===== src/rtl/udma_uart_pkg.sv =====
// Shared definitions for the uDMA UART: register map, field positions,
// state encodings and character helpers.
package udma_uart_pkg;

  localparam logic [4:0] REG_RX_SADDR = 5'd0;
  localparam logic [4:0] REG_RX_SIZE  = 5'd1;
  localparam logic [4:0] REG_RX_CFG   = 5'd2;
  localparam logic [4:0] REG_TX_SADDR = 5'd4;
  localparam logic [4:0] REG_TX_SIZE  = 5'd5;
  localparam logic [4:0] REG_TX_CFG   = 5'd6;
  localparam logic [4:0] REG_STATUS   = 5'd8;
  localparam logic [4:0] REG_SETUP    = 5'd9;
  localparam logic [4:0] REG_ERROR    = 5'd10;

  localparam int CFG_CONT_BIT     = 0;
  localparam int CFG_EN_BIT       = 4;
  localparam int CFG_CLR_BIT      = 5;

  localparam int SETUP_PARITY_BIT = 0;
  localparam int SETUP_BITS_LSB   = 1;
  localparam int SETUP_STOP_BIT   = 3;
  localparam int SETUP_TX_EN_BIT  = 8;
  localparam int SETUP_RX_EN_BIT  = 9;
  localparam int SETUP_DIV_LSB    = 16;

  typedef enum logic [2:0] {
    TX_IDLE, TX_REQ, TX_WAIT_DATA, TX_START, TX_DATA, TX_PARITY, TX_STOP
  } tx_state_e;

  typedef enum logic [2:0] {
    RX_IDLE, RX_START, RX_DATA, RX_PARITY, RX_STOP
  } rx_state_e;

  // Keeps only the bits of a character that are actually on the wire (5..8).
  function automatic logic [7:0] char_mask(input logic [1:0] bits);
    char_mask = 8'hFF >> (3'd3 - {1'b0, bits});
  endfunction

  function automatic logic even_parity(input logic [7:0] data, input logic [1:0] bits);
    even_parity = ^(data & char_mask(bits));
  endfunction

endpackage


===== src/rtl/udma_uart_rx.sv =====
// UART receiver: synchronises the serial line, samples each bit at mid-period
// and emits a one-cycle strobe with the character and its parity status.
module udma_uart_rx
  import udma_uart_pkg::*;
(
  input  logic        clk_i,
  input  logic        rstn_i,
  input  logic        rx_i,
  input  logic        rx_en_i,
  input  logic        parity_en_i,
  input  logic [1:0]  bits_i,
  input  logic [15:0] div_i,
  output logic        busy_o,
  output logic        char_valid_o,
  output logic        parity_err_o,
  output logic [7:0]  char_o
);

  rx_state_e   state_q, state_d;
  logic [2:0]  sync_q;
  logic [15:0] cnt_q, cnt_d;
  logic [2:0]  bit_q, bit_d;
  logic [7:0]  data_q, data_d;
  logic        par_q, par_d;
  logic        perr_q, perr_d;
  logic        valid_q, valid_d;
  logic        perr_out_q, perr_out_d;
  logic [7:0]  char_q, char_d;
  logic        rx_s, prev_s, mid_s;

  // sync_q[1] is the synchronised line, sync_q[2] its previous value for edge detection
  assign rx_s   = sync_q[1];
  assign prev_s = sync_q[2];
  assign mid_s  = (cnt_q == div_i - 16'd1);

  always_ff @(posedge clk_i or negedge rstn_i) begin
    if (!rstn_i) begin
      state_q    <= RX_IDLE;
      sync_q     <= 3'b000;
      cnt_q      <= 16'd0;
      bit_q      <= 3'd0;
      data_q     <= 8'd0;
      par_q      <= 1'b0;
      perr_q     <= 1'b0;
      valid_q    <= 1'b0;
      perr_out_q <= 1'b0;
      char_q     <= 8'd0;
    end else begin
      state_q    <= state_d;
      sync_q     <= {sync_q[1:0], rx_i};
      cnt_q      <= cnt_d;
      bit_q      <= bit_d;
      data_q     <= data_d;
      par_q      <= par_d;
      perr_q     <= perr_d;
      valid_q    <= valid_d;
      perr_out_q <= perr_out_d;
      char_q     <= char_d;
    end
  end

  always_comb begin
    state_d    = state_q;
    cnt_d      = cnt_q + 16'd1;
    bit_d      = bit_q;
    data_d     = data_q;
    par_d      = par_q;
    perr_d     = perr_q;
    valid_d    = 1'b0;
    perr_out_d = 1'b0;
    char_d     = char_q;
    case (state_q)
      RX_IDLE: begin
        cnt_d = 16'd0;
        if (prev_s && !rx_s) begin
          state_d = RX_START;
        end else begin
          state_d = RX_IDLE;
        end
      end
      RX_START: begin
        if (cnt_q == (div_i >> 1)) begin
          cnt_d  = 16'd0;
          bit_d  = 3'd0;
          data_d = 8'd0;
          par_d  = 1'b0;
          perr_d = 1'b0;
          state_d = rx_s ? RX_IDLE : RX_DATA;
        end else begin
          state_d = RX_START;
        end
      end
      RX_DATA: begin
        if (mid_s) begin
          cnt_d          = 16'd0;
          data_d[bit_q]  = rx_s;
          par_d          = par_q ^ rx_s;
          if (bit_q == {1'b1, bits_i}) begin
            state_d = parity_en_i ? RX_PARITY : RX_STOP;
          end else begin
            bit_d = bit_q + 3'd1;
          end
        end else begin
          state_d = RX_DATA;
        end
      end
      RX_PARITY: begin
        if (mid_s) begin
          cnt_d   = 16'd0;
          perr_d  = (rx_s != par_q);
          state_d = RX_STOP;
        end else begin
          state_d = RX_PARITY;
        end
      end
      RX_STOP: begin
        if (mid_s) begin
          state_d = RX_IDLE;
          if (rx_en_i) begin
            valid_d    = 1'b1;
            perr_out_d = perr_q;
            char_d     = data_q;
          end else begin
            valid_d = 1'b0;
          end
        end else begin
          state_d = RX_STOP;
        end
      end
      default: begin
        state_d = RX_IDLE;
      end
    endcase
  end

  assign busy_o       = (state_q != RX_IDLE);
  assign char_valid_o = valid_q;
  assign parity_err_o = perr_out_q;
  assign char_o       = char_q;

endmodule


===== src/rtl/udma_uart_top.sv =====
// uDMA UART peripheral: configuration registers, DMA channel controls,
// transmit state machine and receive data/error handling.
module udma_uart_top
  import udma_uart_pkg::*;
#(
  parameter int L2_AWIDTH_NOAL = 19,
  parameter int TRANS_SIZE     = 20
) (
  input  logic                      sys_clk_i,
  input  logic                      rstn_i,
  input  logic                      uart_rx_i,
  output logic                      uart_tx_o,
  output logic                      rx_char_event_o,
  output logic                      err_event_o,
  input  logic [31:0]               cfg_data_i,
  input  logic [4:0]                cfg_addr_i,
  input  logic                      cfg_valid_i,
  input  logic                      cfg_rwn_i,
  output logic                      cfg_ready_o,
  output logic [31:0]               cfg_data_o,
  output logic [L2_AWIDTH_NOAL-1:0] cfg_rx_startaddr_o,
  output logic [TRANS_SIZE-1:0]     cfg_rx_size_o,
  output logic [1:0]                cfg_rx_datasize_o,
  output logic                      cfg_rx_continuous_o,
  output logic                      cfg_rx_en_o,
  output logic                      cfg_rx_clr_o,
  input  logic                      cfg_rx_en_i,
  input  logic                      cfg_rx_pending_i,
  input  logic [L2_AWIDTH_NOAL-1:0] cfg_rx_curr_addr_i,
  input  logic [TRANS_SIZE-1:0]     cfg_rx_bytes_left_i,
  output logic [L2_AWIDTH_NOAL-1:0] cfg_tx_startaddr_o,
  output logic [TRANS_SIZE-1:0]     cfg_tx_size_o,
  output logic [1:0]                cfg_tx_datasize_o,
  output logic                      cfg_tx_continuous_o,
  output logic                      cfg_tx_en_o,
  output logic                      cfg_tx_clr_o,
  input  logic                      cfg_tx_en_i,
  input  logic                      cfg_tx_pending_i,
  input  logic [L2_AWIDTH_NOAL-1:0] cfg_tx_curr_addr_i,
  input  logic [TRANS_SIZE-1:0]     cfg_tx_bytes_left_i,
  output logic                      data_tx_req_o,
  input  logic                      data_tx_gnt_i,
  output logic [1:0]                data_tx_datasize_o,
  input  logic [31:0]               data_tx_i,
  input  logic                      data_tx_valid_i,
  output logic                      data_tx_ready_o,
  output logic [1:0]                data_rx_datasize_o,
  output logic [31:0]               data_rx_o,
  output logic                      data_rx_valid_o,
  input  logic                      data_rx_ready_i
);

  logic [L2_AWIDTH_NOAL-1:0] rx_saddr_q, tx_saddr_q;
  logic [TRANS_SIZE-1:0]     rx_size_q, tx_size_q;
  logic rx_cont_q, tx_cont_q, rx_en_q, rx_clr_q, tx_en_q, tx_clr_q;
  logic setup_par_q, setup_stop_q, setup_tx_en_q, setup_rx_en_q;
  logic [1:0]  setup_bits_q;
  logic [15:0] setup_div_q, div_s;
  logic wr_s, rd_err_s;
  logic unused_s;

  tx_state_e   tx_state_q, tx_state_d;
  logic [15:0] tx_cnt_q, tx_cnt_d;
  logic [2:0]  tx_bit_q, tx_bit_d;
  logic [7:0]  tx_shift_q, tx_shift_d;
  logic        tx_par_q, tx_par_d, tx_stop_q, tx_stop_d, tx_q, tx_d, tx_done_s;

  logic        rx_busy_s, rx_char_valid_s, rx_par_err_s;
  logic [7:0]  rx_char_s;
  logic [31:0] data_rx_q, data_rx_d;
  logic rx_valid_q, rx_valid_d, rx_ev_q, rx_ev_d, err_ev_q, err_ev_d;
  logic err_ovf_q, err_ovf_d, err_par_q, err_par_d;

  assign wr_s      = cfg_valid_i && !cfg_rwn_i;
  assign rd_err_s  = cfg_valid_i && cfg_rwn_i && (cfg_addr_i == REG_ERROR);
  assign div_s     = (setup_div_q == 16'd0) ? 16'd1 : setup_div_q;
  assign unused_s  = ^{data_tx_i[31:8], cfg_data_i[15:10], cfg_data_i[7:6]};

  // Configuration registers; en/clr are self-clearing strobes
  always_ff @(posedge sys_clk_i or negedge rstn_i) begin
    if (!rstn_i) begin
      rx_saddr_q <= '0;  rx_size_q <= '0;  rx_cont_q <= 1'b0;
      tx_saddr_q <= '0;  tx_size_q <= '0;  tx_cont_q <= 1'b0;
      rx_en_q    <= 1'b0; rx_clr_q <= 1'b0; tx_en_q <= 1'b0; tx_clr_q <= 1'b0;
      setup_par_q <= 1'b0; setup_bits_q <= 2'd0; setup_stop_q <= 1'b0;
      setup_tx_en_q <= 1'b0; setup_rx_en_q <= 1'b0; setup_div_q <= 16'd0;
    end else begin
      rx_en_q  <= 1'b0;
      rx_clr_q <= 1'b0;
      tx_en_q  <= 1'b0;
      tx_clr_q <= 1'b0;
      if (wr_s) begin
        case (cfg_addr_i)
          REG_RX_SADDR: rx_saddr_q <= cfg_data_i[L2_AWIDTH_NOAL-1:0];
          REG_RX_SIZE:  rx_size_q  <= cfg_data_i[TRANS_SIZE-1:0];
          REG_RX_CFG: begin
            rx_cont_q <= cfg_data_i[CFG_CONT_BIT];
            rx_en_q   <= cfg_data_i[CFG_EN_BIT];
            rx_clr_q  <= cfg_data_i[CFG_CLR_BIT];
          end
          REG_TX_SADDR: tx_saddr_q <= cfg_data_i[L2_AWIDTH_NOAL-1:0];
          REG_TX_SIZE:  tx_size_q  <= cfg_data_i[TRANS_SIZE-1:0];
          REG_TX_CFG: begin
            tx_cont_q <= cfg_data_i[CFG_CONT_BIT];
            tx_en_q   <= cfg_data_i[CFG_EN_BIT];
            tx_clr_q  <= cfg_data_i[CFG_CLR_BIT];
          end
          REG_SETUP: begin
            setup_par_q   <= cfg_data_i[SETUP_PARITY_BIT];
            setup_bits_q  <= cfg_data_i[SETUP_BITS_LSB +: 2];
            setup_stop_q  <= cfg_data_i[SETUP_STOP_BIT];
            setup_tx_en_q <= cfg_data_i[SETUP_TX_EN_BIT];
            setup_rx_en_q <= cfg_data_i[SETUP_RX_EN_BIT];
            setup_div_q   <= cfg_data_i[SETUP_DIV_LSB +: 16];
          end
          default: ;
        endcase
      end
    end
  end

  // Register readback; address and CFG status bits come from the channel
  always_comb begin
    cfg_data_o = 32'd0;
    case (cfg_addr_i)
      REG_RX_SADDR: cfg_data_o = 32'(cfg_rx_curr_addr_i);
      REG_RX_SIZE:  cfg_data_o = 32'(cfg_rx_bytes_left_i);
      REG_RX_CFG:   cfg_data_o = {26'd0, cfg_rx_pending_i, cfg_rx_en_i, 3'd0, rx_cont_q};
      REG_TX_SADDR: cfg_data_o = 32'(cfg_tx_curr_addr_i);
      REG_TX_SIZE:  cfg_data_o = 32'(cfg_tx_bytes_left_i);
      REG_TX_CFG:   cfg_data_o = {26'd0, cfg_tx_pending_i, cfg_tx_en_i, 3'd0, tx_cont_q};
      REG_STATUS:   cfg_data_o = {30'd0, rx_busy_s, (tx_state_q != TX_IDLE)};
      REG_SETUP:    cfg_data_o = {setup_div_q, 6'd0, setup_rx_en_q, setup_tx_en_q,
                                  4'd0, setup_stop_q, setup_bits_q, setup_par_q};
      REG_ERROR:    cfg_data_o = {30'd0, err_par_q, err_ovf_q};
      default:      cfg_data_o = 32'd0;
    endcase
  end

  assign tx_done_s = (tx_cnt_q == div_s - 16'd1);

  // TX state and serial line registers
  always_ff @(posedge sys_clk_i or negedge rstn_i) begin
    if (!rstn_i) begin
      tx_state_q <= TX_IDLE;
      tx_cnt_q   <= 16'd0;
      tx_bit_q   <= 3'd0;
      tx_shift_q <= 8'd0;
      tx_par_q   <= 1'b0;
      tx_stop_q  <= 1'b0;
      tx_q       <= 1'b1;
    end else begin
      tx_state_q <= tx_state_d;
      tx_cnt_q   <= tx_cnt_d;
      tx_bit_q   <= tx_bit_d;
      tx_shift_q <= tx_shift_d;
      tx_par_q   <= tx_par_d;
      tx_stop_q  <= tx_stop_d;
      tx_q       <= tx_d;
    end
  end

  // TX next state: the line value is computed together with each transition
  always_comb begin
    tx_state_d = tx_state_q;
    tx_cnt_d   = tx_done_s ? 16'd0 : tx_cnt_q + 16'd1;
    tx_bit_d   = tx_bit_q;
    tx_shift_d = tx_shift_q;
    tx_par_d   = tx_par_q;
    tx_stop_d  = tx_stop_q;
    tx_d       = tx_q;
    case (tx_state_q)
      TX_IDLE: begin
        tx_cnt_d   = 16'd0;
        tx_state_d = setup_tx_en_q ? TX_REQ : TX_IDLE;
      end
      TX_REQ: begin
        tx_cnt_d   = 16'd0;
        tx_state_d = data_tx_gnt_i ? TX_WAIT_DATA : TX_REQ;
      end
      TX_WAIT_DATA: begin
        tx_cnt_d = 16'd0;
        if (data_tx_valid_i) begin
          tx_shift_d = data_tx_i[7:0] & char_mask(setup_bits_q);
          tx_par_d   = even_parity(data_tx_i[7:0], setup_bits_q);
          tx_d       = 1'b0;
          tx_state_d = TX_START;
        end else begin
          tx_state_d = TX_WAIT_DATA;
        end
      end
      TX_START: begin
        if (tx_done_s) begin
          tx_d       = tx_shift_q[0];
          tx_shift_d = tx_shift_q >> 1;
          tx_bit_d   = 3'd0;
          tx_state_d = TX_DATA;
        end else begin
          tx_state_d = TX_START;
        end
      end
      TX_DATA: begin
        if (tx_done_s && (tx_bit_q == {1'b1, setup_bits_q})) begin
          tx_stop_d  = 1'b0;
          tx_d       = setup_par_q ? tx_par_q : 1'b1;
          tx_state_d = setup_par_q ? TX_PARITY : TX_STOP;
        end else if (tx_done_s) begin
          tx_d       = tx_shift_q[0];
          tx_shift_d = tx_shift_q >> 1;
          tx_bit_d   = tx_bit_q + 3'd1;
        end else begin
          tx_state_d = TX_DATA;
        end
      end
      TX_PARITY: begin
        if (tx_done_s) begin
          tx_d       = 1'b1;
          tx_state_d = TX_STOP;
        end else begin
          tx_state_d = TX_PARITY;
        end
      end
      TX_STOP: begin
        if (tx_done_s && setup_stop_q && !tx_stop_q) begin
          tx_stop_d = 1'b1;
        end else if (tx_done_s) begin
          tx_state_d = TX_IDLE;
        end else begin
          tx_state_d = TX_STOP;
        end
      end
      default: begin
        tx_state_d = TX_IDLE;
        tx_d       = 1'b1;
      end
    endcase
  end

  udma_uart_rx u_rx (
    .clk_i        (sys_clk_i),
    .rstn_i       (rstn_i),
    .rx_i         (uart_rx_i),
    .rx_en_i      (setup_rx_en_q),
    .parity_en_i  (setup_par_q),
    .bits_i       (setup_bits_q),
    .div_i        (div_s),
    .busy_o       (rx_busy_s),
    .char_valid_o (rx_char_valid_s),
    .parity_err_o (rx_par_err_s),
    .char_o       (rx_char_s)
  );

  // RX handoff: a new character overwrites unconsumed data and flags overflow
  always_comb begin
    data_rx_d  = data_rx_q;
    rx_valid_d = rx_valid_q;
    rx_ev_d    = 1'b0;
    err_ev_d   = 1'b0;
    err_ovf_d  = rd_err_s ? 1'b0 : err_ovf_q;
    err_par_d  = rd_err_s ? 1'b0 : err_par_q;
    if (rx_char_valid_s) begin
      data_rx_d  = {24'd0, rx_char_s};
      rx_valid_d = 1'b1;
      rx_ev_d    = 1'b1;
      if (rx_valid_q && !data_rx_ready_i) begin
        err_ovf_d = 1'b1;
        err_ev_d  = 1'b1;
      end else begin
        err_ev_d  = 1'b0;
      end
      if (rx_par_err_s) begin
        err_par_d = 1'b1;
        err_ev_d  = 1'b1;
      end else begin
        err_par_d = err_par_d;
      end
    end else if (data_rx_ready_i) begin
      rx_valid_d = 1'b0;
    end else begin
      rx_valid_d = rx_valid_q;
    end
  end

  // RX data, event and error registers
  always_ff @(posedge sys_clk_i or negedge rstn_i) begin
    if (!rstn_i) begin
      data_rx_q  <= 32'd0;
      rx_valid_q <= 1'b0;
      rx_ev_q    <= 1'b0;
      err_ev_q   <= 1'b0;
      err_ovf_q  <= 1'b0;
      err_par_q  <= 1'b0;
    end else begin
      data_rx_q  <= data_rx_d;
      rx_valid_q <= rx_valid_d;
      rx_ev_q    <= rx_ev_d;
      err_ev_q   <= err_ev_d;
      err_ovf_q  <= err_ovf_d;
      err_par_q  <= err_par_d;
    end
  end

  assign cfg_ready_o         = 1'b1;
  assign uart_tx_o           = tx_q;
  assign rx_char_event_o     = rx_ev_q;
  assign err_event_o         = err_ev_q;
  assign cfg_rx_startaddr_o  = rx_saddr_q;
  assign cfg_rx_size_o       = rx_size_q;
  assign cfg_rx_datasize_o   = 2'b00;
  assign cfg_rx_continuous_o = rx_cont_q;
  assign cfg_rx_en_o         = rx_en_q;
  assign cfg_rx_clr_o        = rx_clr_q;
  assign cfg_tx_startaddr_o  = tx_saddr_q;
  assign cfg_tx_size_o       = tx_size_q;
  assign cfg_tx_datasize_o   = 2'b00;
  assign cfg_tx_continuous_o = tx_cont_q;
  assign cfg_tx_en_o         = tx_en_q;
  assign cfg_tx_clr_o        = tx_clr_q;
  assign data_tx_req_o       = (tx_state_q == TX_REQ);
  assign data_tx_ready_o     = (tx_state_q == TX_WAIT_DATA);
  assign data_tx_datasize_o  = 2'b00;
  assign data_rx_datasize_o  = 2'b00;
  assign data_rx_o           = data_rx_q;
  assign data_rx_valid_o     = rx_valid_q;

endmodule


===== config.mk =====
export PLATFORM = ihp-sg13g2
export DESIGN_NAME = udma_uart_top
export DESIGN_NICKNAME = d
export VERILOG_FILES = /design/src/rtl/udma_uart_pkg.sv /design/src/rtl/udma_uart_rx.sv /design/src/rtl/udma_uart_top.sv
export SDC_FILE = /design/constraint.sdc
export NUM_CORES = 1
export LEC_CHECK = 0
export ABC_AREA = 1
export BUFFER_PORTS_ARGS = -buffer_cell sg13g2_buf_2
export CAP_MARGIN = 25
export CORE_MARGIN = 24
export CORE_UTILIZATION = 35
export DETAILED_ROUTE_END_ITERATION = 8
export PLACE_DENSITY = 0.56
export REMOVE_ABC_BUFFERS = 1
export SKIP_CTS_REPAIR_TIMING = 1
export SLEW_MARGIN = 0
export SYNTH_ARGS = -nofsm -noshare
export SYNTH_HDL_FRONTEND = slang
export SYNTH_HIERARCHICAL = 1
export SYNTH_SLANG_ARGS = --single-unit

===== constraint.sdc =====
create_clock -name sys_clk_i -period 2.3 [get_ports sys_clk_i]
set_clock_uncertainty 0.05 [all_clocks]
set_input_delay 0.115 -clock sys_clk_i [delete_from_list [all_inputs] [get_ports sys_clk_i]]
set_output_delay 0.115 -clock sys_clk_i [all_outputs]
set_load 0.01 [all_outputs]

==> results of run 1 <==
[power by group through the flow]
| stage | clock network [W] | logic [W] | registers, W |
|---|---|---|---|
| floorplan | 0 | 0.000487 | 0.00520 |
| detailed placement | 0 | 0.00108 | 0.00518 |
| CTS | 0.00319 | 0.00108 | 0.00515 |
| global placement | 0 | 0.00107 | 0.00518 |
| global route | 0.00333 | 0.00131 | 0.00517 |
| finish | 0.00314 | 0.00118 | 0.00515 |
[placed cells by master, fill, tap and decap left out, types with 2 or more instances in the layout]
| cell | n |
|---|---|
| sg13g2_tielo | 32 |
| sg13g2_dfrbpq_2 | 4 |
| sg13g2_buf_4 | 5 |
| sg13g2_o21ai_1 | 124 |
| sg13g2_nor3_2 | 25 |
| sg13g2_nor3_1 | 29 |
| sg13g2_nor2b_1 | 9 |
| sg13g2_buf_1 | 154 |
| sg13g2_nand2b_1 | 22 |
| sg13g2_nand4_1 | 15 |
| sg13g2_buf_16 | 16 |
| sg13g2_nand3b_1 | 2 |
| sg13g2_xor2_1 | 13 |
| sg13g2_buf_2 | 280 |
| sg13g2_nor2_1 | 126 |
| sg13g2_and3_1 | 4 |
| sg13g2_nand2_1 | 279 |
| sg13g2_a21oi_2 | 9 |
| sg13g2_nor2_2 | 27 |
| sg13g2_dlygate4sd3_1 | 46 |
| sg13g2_inv_2 | 3 |
| sg13g2_nand3_1 | 67 |
| sg13g2_a21oi_1 | 29 |
| sg13g2_inv_1 | 148 |
| sg13g2_and2_1 | 3 |
| sg13g2_a22oi_1 | 42 |
| sg13g2_dfrbpq_1 | 193 |
| sg13g2_mux2_1 | 9 |
| sg13g2_buf_8 | 52 |
| sg13g2_nand2_2 | 25 |
| sg13g2_xnor2_1 | 23 |
| sg13g2_a221oi_1 | 6 |
[critical path, stage by stage (launching register included)]
cell and delay, ns:
sg13g2_dfrbpq_1 0.18, sg13g2_nor2_2 0.05, sg13g2_nand2_2 0.05, sg13g2_nor2_2 0.04
sg13g2_nand2_2 0.04, sg13g2_nand2_2 0.06, sg13g2_nor2_2 0.08, sg13g2_nand4_1 0.14
sg13g2_nor3_2 0.15, sg13g2_nand4_1 0.14, sg13g2_buf_4 0.11, sg13g2_nor3_2 0.09
sg13g2_nand3_1 0.18, sg13g2_buf_1 0.12, sg13g2_nor2_2 0.06, sg13g2_nand2_2 0.06
sg13g2_nand2_2 0.04, sg13g2_nor2_1 0.04, sg13g2_nand3_1 0.08, sg13g2_buf_2 0.12
sg13g2_nand2_2 0.05, sg13g2_and2_2 0.14, sg13g2_buf_8 0.11, sg13g2_nor3_2 0.07
[routing by layer]
metal	vias up	global-route usage [%]	routed length, um
Metal5	-	0	8
Metal1	5383	-	-
Metal3	180	13.6	23300
Metal2	4544	18.5	25300
Metal4	2	0	1210
[worst max-delay path by stage]
stage,to,from
2_1_floorplan,u_rx/char_o[0]$_DFFE_PN0P_,setup_div_q[1]$_DFFE_PN0P_
3_3_place_gp,u_rx/cnt_q[7]$_DFF_PN0_,setup_div_q[6]$_DFFE_PN0P_
3_5_place_dp,u_rx/cnt_q[9]$_DFF_PN0_,setup_div_q[12]$_DFFE_PN0P_
4_1_cts,u_rx/cnt_q[9]$_DFF_PN0_,setup_div_q[6]$_DFFE_PN0P_
5_1_grt,u_rx/cnt_q[2]$_DFF_PN0_,setup_div_q[2]$_DFFE_PN0P_
6_report,u_rx/cnt_q[3]$_DFF_PN0_,setup_div_q[2]$_DFFE_PN0P_
[state kept, by name, summed over array words and instances (netlist names), 16 cells and up]
signal	flops
cfg_rx_size_o	20
cfg_rx_startaddr_o	19
cfg_tx_size_o	20
cfg_tx_startaddr_o	19
setup_div_q	16
tx_cnt_q	16
u_rx/cnt_q	16
[stage by stage]
| stage | std cells | hold WS [ns] | setup TNS, ns |
|---|---|---|---|
| floorplan | 1267 | 0.0972 | -5.90 |
| global placement | 1709 | 0.134 | -1.95 |
| detailed placement | 1709 | 0.134 | -3.25 |
| CTS | 1763 | -0.239 | -4.31 |
| global route | 1825 | 0.0263 | -14.75 |
| finish | 1825 | 0.0263 | -1.27 |
[cell usage after synthesis]
library cell / number / area [um2]
sg13g2_nor4_1: 1 / 10.9
sg13g2_nor2_1: 145 / 1050
sg13g2_nand3_1: 67 / 608
sg13g2_a21oi_1: 35 / 318
sg13g2_nor2b_1: 10 / 90.7
sg13g2_tielo: 1 / 7.26
sg13g2_buf_1: 74 / 537
sg13g2_and3_1: 4 / 50.8
sg13g2_tiehi: 1 / 7.26
sg13g2_nand3b_1: 2 / 25.4
sg13g2_nor3_2: 12 / 196
sg13g2_nand4_1: 15 / 163
sg13g2_buf_2: 2 / 18.1
sg13g2_a22oi_1: 42 / 456
sg13g2_xnor2_1: 23 / 334
sg13g2_a21oi_2: 3 / 43.5
sg13g2_o21ai_1: 124 / 1120
sg13g2_nand2b_1: 22 / 200
sg13g2_mux2_1: 9 / 163
sg13g2_and2_1: 4 / 36.3
sg13g2_inv_1: 143 / 778
sg13g2_nand2_1: 294 / 2130
sg13g2_nor3_1: 42 / 381
sg13g2_nand2_2: 10 / 109
sg13g2_buf_4: 3 / 43.5
sg13g2_a221oi_1: 6 / 87.1
sg13g2_buf_8: 3 / 70.8
sg13g2_nor2_2: 8 / 87.1
sg13g2_inv_2: 3 / 21.8
sg13g2_dfrbpq_1: 197 / 9650
sg13g2_xor2_1: 13 / 189
[logic make-up after synthesis]
family                    after synthesis
muxes                                   9
and+or+nand+nor                       636
other                                   2
DFF                                   197
buffers and inverters                 228
AOI/OAI and AO/OA                     210
xor gates and xnor gates               36
[area by class of cell]
type,instances,share of cell area (%)
Clock buffer,49,5.95
Tie cell,33,0.948
Clock inverter,5,0.108
Inverter,146,3.17
Timing Repair Buffer,504,19.5
Sequential cell,197,38.2
Multi-Input combinational cell,891,32.1
==> key figures, run 1 <==
Final layout
  – Fin nets: 1,981
  – Register area: 9660 um2
  – Final-layout fill cell count: 3,216
  – Final Util: 47.9%
  – Final std cell area, no fill: 25,300 um2
  – Share of layout cells above drive strength 1: 24.5%
  – Number of antenna cells inserted: 0
  – Area growth syn-to-layout: 33.1%
  – Area of the multi-input gates: 8120 um2

Worst hold path
  – Worst min-delay path endpoint: tx_shift_q[5]$_DFFE_PN0P_
  – Hold_sp: data_tx_i[5]
  – Hold depth: 5
  – Type of the worst min-delay path: input port to register

Floorplan
  – CORE AREA: 52,800 um2
  – DIE AREA: 78,900 um2
  – # Taps: 0
  – Die Height: 281 um
  – Starting Density: 36.0%
  – Num ports: 322
  – Core Rows: 60
  – Die width: 281 um

Placed design
  – Worst slack at placement: -0.135 ns
  – DP Area: 22,400 um2
  – Detailed-placement wirelength estimate: 40,300 um
  – Gp weighted congestion: 0.597
  – Port Buffer Count: 264

Logic synthesis
  – Yosys synthesis warning count: 4
  – Xor/xnor share of the synthesized area: 2.75%
  – Main combinational cell family by area after synthesis: simple AND/OR/NAND/NOR gates
  – Basic-gate share of the synthesized area counting and, or, nand and nor cells: 27.1%
  – Multiplexer fraction of the synthesized cell area: 0.860%
  – Distinct cell type count of the synthesized netlist: 31
  – Cell area after synthesis: 19,000 um2
  – Sequential element share of the synthesized area: 50.8%
  – Avg Synthesized Cell Area: 14.4 um2
  – Post-synthesis register bit count: 197
  – Syn Inst Count: 1,318
  – Complex-gate fraction of the synthesized area: 10.7%

Setup path
  – Arrival time worst endpoint: 2.56 ns
  – R2R Path End: u_rx/cnt_q[3]$_DFF_PN0_
  – Worst Setup Path Type: register to register
  – Nature of the critical path startpoint: register
  – Required time of the critical path: 2.49 ns
  – Setup slack of the worst register-to-register path: -0.07 ns
  – Worst reg-to-reg path cell count: 23
  – Kind of capture point of the worst setup path: register
  – Top fanout value on the critical path: 6
  – Launch instance of the worst register-to-register path: setup_div_q[2]$_DFFE_PN0P_

Detailed routing
  – First drt pass iteration count: 5
  – Remaining routing DRC violations: 0
  – Post-DR wirelength/cell: 27.3 um
  – Starting DRT DRC Count: 478
  – Via density: 5.54
  – Total number of vias: 10,109
  – Post-Route WL: 49,800 um
  – Number of nets with antenna violations after routing: 0

Timing
  – Final-report hold violation count: 0
  – Final setup violation count: 33
  – Max-fanout violation count: 1
  – Unrepaired setup endpoints after global routing: true
  – Fmax: 422 MHz
  – Final worst-path cycle share: 103%
  – Slew HR: 80.0%
  – Final worst setup slack: -0.0675 ns
  – Max-slew violation total from the final report: 0
  – Post-layout minimum cycle time: 2.37 ns
  – Pin slew with the least headroom to its limit: 0.501 ns

Flow run
  – Max cap viols: 0

Power and ir drop
  – Switching power total: 0.00186 W
  – Leakage: 1860 nW
  – Pwr/cell area: 375 nW/um2
  – Internal: 0.00761 W
  – Combinational share of power: 12.5%
  – Worst IR drop on VDD: 6.62 mV
  – Power consumption: 0.00947 W
  – Clock network power share: 33.2%
  – Portion of total power attributed to sequential cells: 54.3%
  – Fraction of power spent switching nets: 19.6%

GRT
  – Grt ovf: 0
  – Largest net degree at the start of global routing: 17
  – Number of global-route vias before repair: 10,059
  – Initial antenna violation count: 0
  – Wire length of the first global-routing pass: 72,500 um
  – Overall routing resource usage: 7.93%

Clocking
  – Clock Path Buffers: 3
  – Clk root buf: sg13g2_buf_8
  – CTS clock-pin slew for the worst setup and hold paths: 0.03 ns
  – TritonCTS Sinks: 197
  – TritonCTS clock tree: done
  – Insertion delay to the later sink of the worst-skew pair: 0.38 ns
  – CTS H-tree lvls: 5
  – TritonCTS Buffers: 49

Run status
  – Outcome: finished with violations
  – Violated checks: max-fanout violations, negative setup slack
No activity file was read; power rests on OpenSTA's default activity.
==> inputs of run 2 (changes only) <==
--- a/config.mk
+++ b/config.mk
@@ -9,3 +9,3 @@
 export BUFFER_PORTS_ARGS = -buffer_cell sg13g2_buf_2
-export CAP_MARGIN = 25
+export CORE_ASPECT_RATIO = 1.5
 export CORE_MARGIN = 24
==> constraint.sdc (replaced) <==
create_clock -name sys_clk_i -period 2.3 [get_ports sys_clk_i]
set_clock_uncertainty 0.05 [all_clocks]
set_input_delay 0.46 -clock sys_clk_i [delete_from_list [all_inputs] [get_ports sys_clk_i]]
set_output_delay 0.46 -clock sys_clk_i [all_outputs]
set_load 0.01 [all_outputs]
==> run 2 against run 1 <==
The run still ends with max-fanout violations, negative setup slack unresolved. First-iteration DRC count is 6.3% higher. Routed wire length is 1.3% higher. Fmax is 3.5% lower. Global-route usage is 0.29 points higher. Power is 12% higher. Register-to-register slack worse by 0.09 ns. Cell count is 2.0% lower. Count of clock-buffer cells in the layout stayed put. Largest power group unchanged. Highest routed layer unchanged.
==> key figures, run 2 (synthesized netlist as in run 1, its figures left out) <==
Floorplan
  – Core Rows: 74 (+23%)
  – Num ports: 322 (unchanged)
  – CORE AREA: 53,200 um2 (+0.70%)
  – # Taps: 0 (unchanged)
  – DIE AREA: 79,400 um2 (+0.58%)
  – Die Height: 333 um (+19%)
  – Starting Density: 35.7% (-0.25 points)
  – Die width: 238 um (-15%)

Setup path
  – Kind of capture point of the worst setup path: register
  – Worst Setup Path Type: register to register
  – Worst reg-to-reg path cell count: 22 (-4.3%)
  – Arrival time worst endpoint: 2.57 ns (about the same)
  – Nature of the critical path startpoint: register
  – Required time of the critical path: 2.42 ns (-0.07 ns)
  – Top fanout value on the critical path: 8 (+2)

Run status
  – Outcome: finished with violations
  – Violated checks: max-fanout violations, negative setup slack

Timing
  – Final worst setup slack: -0.154 ns (-0.0863 ns)
  – Fmax: 408 MHz (-3.5%)
  – Final setup violation count: 61 (+85%)
  – Unrepaired setup endpoints after global routing: true
  – Post-layout minimum cycle time: 2.45 ns (+0.0863 ns)
  – Final-report hold violation count: 0 (unchanged)
  – Final worst-path cycle share: 107% (+3.8 points)
  – Max-fanout violation count: 1 (unchanged)
  – Slew HR: 85.4% (+5.4 points)
  – Max-slew violation total from the final report: 0 (unchanged)
  – Pin slew with the least headroom to its limit: 0.365 ns (-0.136 ns)

Clocking
  – CTS H-tree lvls: 5 (unchanged)
  – CTS clock-pin slew for the worst setup and hold paths: 0.02 ns (about the same)
  – Insertion delay to the later sink of the worst-skew pair: 0.29 ns (-0.09 ns)
  – Clk root buf: sg13g2_buf_16
  – TritonCTS Buffers: 49 (unchanged)
  – TritonCTS Sinks: 197 (unchanged)
  – TritonCTS clock tree: done
  – Clock Path Buffers: 3 (unchanged)

Final layout
  – Final-layout fill cell count: 3,236 (+0.62%)
  – Register area: 9670 um2 (about the same)
  – Most common library cell in the layout ignoring fill and taps: sg13g2_buf_2
  – Share of layout cells above drive strength 1: 26.1% (+1.6 points)
  – Area of the multi-input gates: 8130 um2 (+0.18%)
  – Fin nets: 1,944 (-1.9%)
  – Area growth syn-to-layout: 33.3%
  – Final std cell area, no fill: 25,300 um2 (+0.14%)
  – Most frequent cells in the layout: sg13g2_buf_2, sg13g2_nand2_1, sg13g2_dfrbpq_1
  – Number of antenna cells inserted: 0 (unchanged)
  – Non-filler cells, final: 1,788 (-2.0%)

Detailed routing
  – Total number of vias: 10,008 (-1.0%)
  – Remaining routing DRC violations: 0 (unchanged)
  – Starting DRT DRC Count: 508 (+6.3%)
  – Post-Route WL: 50,500 um (+1.3%)
  – First drt pass iteration count: 5 (unchanged)
  – Number of nets with antenna violations after routing: 0 (unchanged)
  – Via density: 5.60 (+1.0%)
  – Post-DR wirelength/cell: 28.2 um (+3.4%)

Placed design
  – Port Buffer Count: 264 (unchanged)
  – Total instance count after detailed placement: 1,720 (+0.64%)
  – Detailed-placement wirelength estimate: 41,100 um (+2.0%)
  – DP Area: 22,600 um2 (+0.77%)
  – Gp weighted congestion: 0.604 (+1.1%)

GRT
  – Overall routing resource usage: 8.22% (+0.29 points)
  – Number of global-route vias before repair: 10,321 (+2.6%)
  – Grt ovf: 0 (unchanged)
  – Largest net degree at the start of global routing: 17 (unchanged)
  – Initial antenna violation count: 0 (unchanged)
  – Wire length of the first global-routing pass: 73,900 um (+2.0%)

Worst hold path
  – Hold depth: 0 (-5)
  – Type of the worst min-delay path: register to register

Power and ir drop
  – Worst IR drop on VDD: 5.84 mV (-12%)
  – Leakage: 1890 nW (+1.7%)
  – Power consumption: 0.0106 W (+12%)
  – Pwr/cell area: 420 nW/um2 (+12%)

Flow run
  – Max cap viols: 0 (unchanged)
-- run 2: through the flow --
stage          setup TNS, ns  utilization (%)  hold slack (ns)  setup slack (ns)
3_3_place_gp           -9.42             42.5            0.135            -0.213
4_1_cts                -9.02             46.7            0.154            -0.185
6_report               -5.22             47.6            0.141            -0.154
2_1_floorplan          -5.90                -            0.134            -0.275
3_5_place_dp           -8.81             42.5            0.136            -0.191
5_1_grt               -20.42             47.6            0.133            -0.366
-- run 2: power by group --
part	total (W)	switching, W	internal [W]
Combinational	0.00113	0.000642	0.000492
Clock	0.00434	0.00125	0.00309
Sequential	0.00516	0.000144	0.00502
-- run 2: routing by layer --
metal	routed length (um)	track usage (%)	vias to the layer above
Metal5	8	0	-
Metal4	1190	0.0379	2
Metal3	23100	13.6	145
Metal2	26200	19.9	4544
Metal1	-	-	5317
-- run 2: worst max-delay path, stage by stage, from the launching register on --
cell and delay (ns):
sg13g2_dfrbpq_2 0.19, sg13g2_nor2_2 0.06, sg13g2_nand2_2 0.04, sg13g2_nor2_2 0.04, sg13g2_nand2_2 0.04, sg13g2_nand2_2 0.05
sg13g2_nor2_2 0.08, sg13g2_nand4_1 0.16, sg13g2_nor3_2 0.13, sg13g2_buf_2 0.10, sg13g2_nand4_1 0.08, sg13g2_buf_2 0.11
sg13g2_nor3_2 0.14, sg13g2_nand3_1 0.19, sg13g2_nand2_1 0.09, sg13g2_nand3b_1 0.10, sg13g2_nand2_1 0.05, sg13g2_nand3_1 0.09
sg13g2_buf_4 0.11, sg13g2_nor3_2 0.18, sg13g2_buf_8 0.14, sg13g2_nor2_2 0.03, sg13g2_a21oi_1 0.06
-- run 2: layout make-up --
type / count / area share (%)
Sequential cell: 197 / 38.2
Multi-Input combinational cell: 891 / 32.1
Timing Repair Buffer: 467 / 16.7
Clock buffer: 49 / 8.78
Inverter: 146 / 3.17
Tie cell: 33 / 0.946
Clock inverter: 5 / 0.108
-- run 2: path summary, 6_finish.rpt --
path                                             start                      endpoint  slack (ns)
min reg2reg                   u_rx/sync_q[0]$_DFF_PN0_      u_rx/sync_q[1]$_DFF_PN0_        0.14
max in group asynchronous                       rstn_i  cfg_tx_size_o[3]$_DFFE_PN0P_        1.18
min                           u_rx/sync_q[0]$_DFF_PN0_      u_rx/sync_q[1]$_DFF_PN0_        0.14
max                        setup_div_q[13]$_DFFE_PN0P_    u_rx/char_o[3]$_DFFE_PN0P_       -0.15
min in group asynchronous                       rstn_i    u_rx/data_q[5]$_DFFE_PN0P_        0.53
max reg2reg                setup_div_q[13]$_DFFE_PN0P_    u_rx/char_o[3]$_DFFE_PN0P_       -0.15
==> inputs of run 3 (changes only) <==
Settings changed: CORE_ASPECT_RATIO 1.5 to 1.75, GPL_ROUTABILITY_DRIVEN set to 0.
==> run 3 against run 2 <==
The flow still finishes with violations (max-fanout violations, negative setup slack). Sequential power is essentially flat. Register-to-register slack gained 0.05 ns. Worst hold slack barely moved. Count of clock-buffer cells in the layout did not move. Non-clock buffer count shrank 1. Via count is 1.5% lower. Power decreased by 0.23%. Sequential share of layout area barely moved. Utilization shrank 0.057 points. Die area rose by 0.53%.
==> key figures, run 3 (synthesized netlist as in run 1, its figures left out) <==
Run status
  – Outcome: finished with violations
  – Violated checks: max-fanout violations, negative setup slack

Timing
  – Max-slew violation total from the final report: 0 (unchanged)
  – Final setup violation count: 37 (-39%)
  – Post-layout minimum cycle time: 2.40 ns (-0.0502 ns)
  – Unrepaired setup endpoints after global routing: true
  – Final-report hold violation count: 0 (unchanged)
  – Setup TNS Final: -1.94 ns (+3.29 ns)
  – Slew HR: 86.0% (+0.58 points)
  – Max-fanout violation count: 1 (unchanged)
  – Pin slew with the least headroom to its limit: 0.351 ns (-0.0146 ns)
  – Final worst setup slack: -0.104 ns (+0.0502 ns)
  – Final worst-path cycle share: 105% (-2.2 points)
  – Fmax: 416 MHz (+2.1%)

Floorplan
  – Die width: 224 um (-5.9%)
  – DIE AREA: 79,800 um2 (+0.53%)
  – # Taps: 0 (unchanged)
  – Core Rows: 80 (+8.1%)
  – Starting Density: 35.8% (about the same)
  – Die Height: 356 um (+6.9%)
  – CORE AREA: 53,100 um2 (about the same)
  – Num ports: 322 (unchanged)

Clocking
  – Clock Path Buffers: 3 (unchanged)
  – CTS clock-pin slew for the worst setup and hold paths: 0.02 ns (about the same)
  – Insertion delay to the later sink of the worst-skew pair: 0.29 ns (about the same)
  – CTS H-tree lvls: 5 (unchanged)
  – TritonCTS Sinks: 197 (unchanged)
  – TritonCTS Buffers: 49 (unchanged)
  – TritonCTS clock tree: done
  – Clk root buf: sg13g2_buf_16

Setup path
  – Maximum cell stage delay along the critical path: 0.19 ns (about the same)
  – Setup slack of the worst register-to-register path: -0.10 ns (+0.05 ns)
  – Top fanout value on the critical path: 4 (-4)
  – Kind of capture point of the worst setup path: register
  – Depth of the critical timing path with buffers and inverters included: 25 (+14%)
  – Required time of the critical path: 2.42 ns (about the same)
  – Worst path bufs/invs: 6 (+2)
  – Family with the most delay on the worst path: simple AND/OR/NAND/NOR gates
  – Worst reg-to-reg path cell count: 25 (+14%)
  – Nature of the critical path startpoint: register
  – Arrival time worst endpoint: 2.52 ns (-0.05 ns)
  – Worst Setup Path Type: register to register
  – Cell with the largest stage delay on the worst path: sg13g2_dfrbpq_2
  – R2R Path End: u_rx/state_q[0]$_DFFE_PN0P_
  – Top cell by count, worst path: sg13g2_nand2_2
  – Launch instance of the worst register-to-register path: setup_div_q[8]$_DFFE_PN0P_

GRT
  – Overall routing resource usage: 7.98% (-0.24 points)
  – Initial antenna violation count: 0 (unchanged)
  – Number of global-route vias before repair: 10,233 (-0.85%)
  – Grt ovf: 0 (unchanged)
  – Wire length of the first global-routing pass: 72,000 um (-2.6%)
  – Largest net degree at the start of global routing: 17 (unchanged)

Placed design
  – Port Buffer Count: 264 (unchanged)
  – Worst slack at placement: -0.180 ns (+0.0108 ns)
  – Detailed-placement wirelength estimate: 39,600 um (-3.8%)

Final layout
  – Fin nets: 1,943 (-0.051%)
  – Final-layout fill cell count: 3,212 (-0.74%)
  – Most frequent cells in the layout: sg13g2_buf_2, sg13g2_nand2_1, sg13g2_dfrbpq_1
  – Register area: 9660 um2 (about the same)
  – Area growth syn-to-layout: 33.0%
  – Area of the multi-input gates: 8110 um2 (-0.25%)
  – Share of layout cells above drive strength 1: 25.6% (-0.54 points)
  – Most common library cell in the layout ignoring fill and taps: sg13g2_buf_2
  – Number of antenna cells inserted: 0 (unchanged)
  – Final Util: 47.5% (-0.057 points)

Detailed routing
  – Post-Route WL: 48,700 um (-3.6%)
  – Number of nets with antenna violations after routing: 0 (unchanged)
  – Remaining routing DRC violations: 0 (unchanged)
  – Starting DRT DRC Count: 319 (-37%)
  – Via density: 5.51 (-1.5%)
  – Post-DR wirelength/cell: 27.2 um (-3.6%)
  – Total number of vias: 9,853 (-1.5%)
  – First drt pass iteration count: 4 (-1)

Worst hold path
  – Hold_sp: u_rx/sync_q[0]$_DFF_PN0_
  – Worst min-delay path endpoint: u_rx/sync_q[1]$_DFF_PN0_
  – Type of the worst min-delay path: register to register
  – Hold depth: 0 (unchanged)

Flow run
  – Max cap viols: 0 (unchanged)

Power and ir drop
  – Pwr/cell area: 420 nW/um2 (about the same)
  – Worst IR drop on VDD: 6.42 mV (+10%)
  – Leakage: 1890 nW (about the same)
==> run 3: cell types whose count changed in the layout (fill, tap and decap cells not counted), sizes merged <==
cell  delta
buf      -1
==> run 3: how the worst max path moves through the flow <==
stage                                startpoint                           to  slack (ns)
global route        setup_div_q[15]$_DFFE_PN0P_  u_rx/state_q[0]$_DFFE_PN0P_       -0.29
global placement     setup_div_q[8]$_DFFE_PN0P_     u_rx/cnt_q[13]$_DFF_PN0_       -0.18
floorplan            setup_div_q[1]$_DFFE_PN0P_   u_rx/char_o[0]$_DFFE_PN0P_       -0.27
finish               setup_div_q[8]$_DFFE_PN0P_  u_rx/state_q[0]$_DFFE_PN0P_       -0.10
CTS                  setup_div_q[8]$_DFFE_PN0P_     u_rx/cnt_q[13]$_DFF_PN0_       -0.20
detailed placement   setup_div_q[8]$_DFFE_PN0P_   u_rx/char_o[7]$_DFFE_PN0P_       -0.18
==> run 3: final cells by class <==
type	count	area share (%)
clock buffer	49	8.80
inverter	146	3.19
timing repair buffer	466	16.6
multi-input combinational	891	32.1
tie	33	0.948
clock inverter	5	0.108
sequential	197	38.2
==> run 3: metrics by stage <==
stage | total power [W] | cells | cell area [um2] | hold WS (ns)
3_5_place_dp | 0.00627 | 1708 | 22400 | 0.136
3_3_place_gp | 0.00625 | 1708 | 22400 | 0.135
6_report | 0.0106 | 1787 | 25300 | 0.141
2_1_floorplan | 0.00569 | 1267 | 18600 | 0.134
5_1_grt | 0.0110 | 1787 | 25300 | 0.148
4_1_cts | 0.0106 | 1762 | 24700 | 0.145
==> run 3: report_power, final <==
group / total (W) / internal (W) / switching [W]
logic: 0.00113 / 0.000483 / 0.000643
clock network: 0.00433 / 0.00309 / 0.00123
registers: 0.00516 / 0.00501 / 0.000145
total: 0.0106 / 0.00859 / 0.00202
==> run 3: layer usage <==
| layer | part of all wire [%] | vias up | GRT usage, % | routed length [um] |
|---|---|---|---|---|
| Metal5 | 0 | - | 0 | 0 |
| Metal4 | 2.1 | 0 | 0.0546 | 1050 |
| Metal3 | 49 | 156 | 14.0 | 24000 |
| Metal2 | 48 | 4396 | 18.3 | 23600 |
| Metal1 | - | 5301 | - | - |
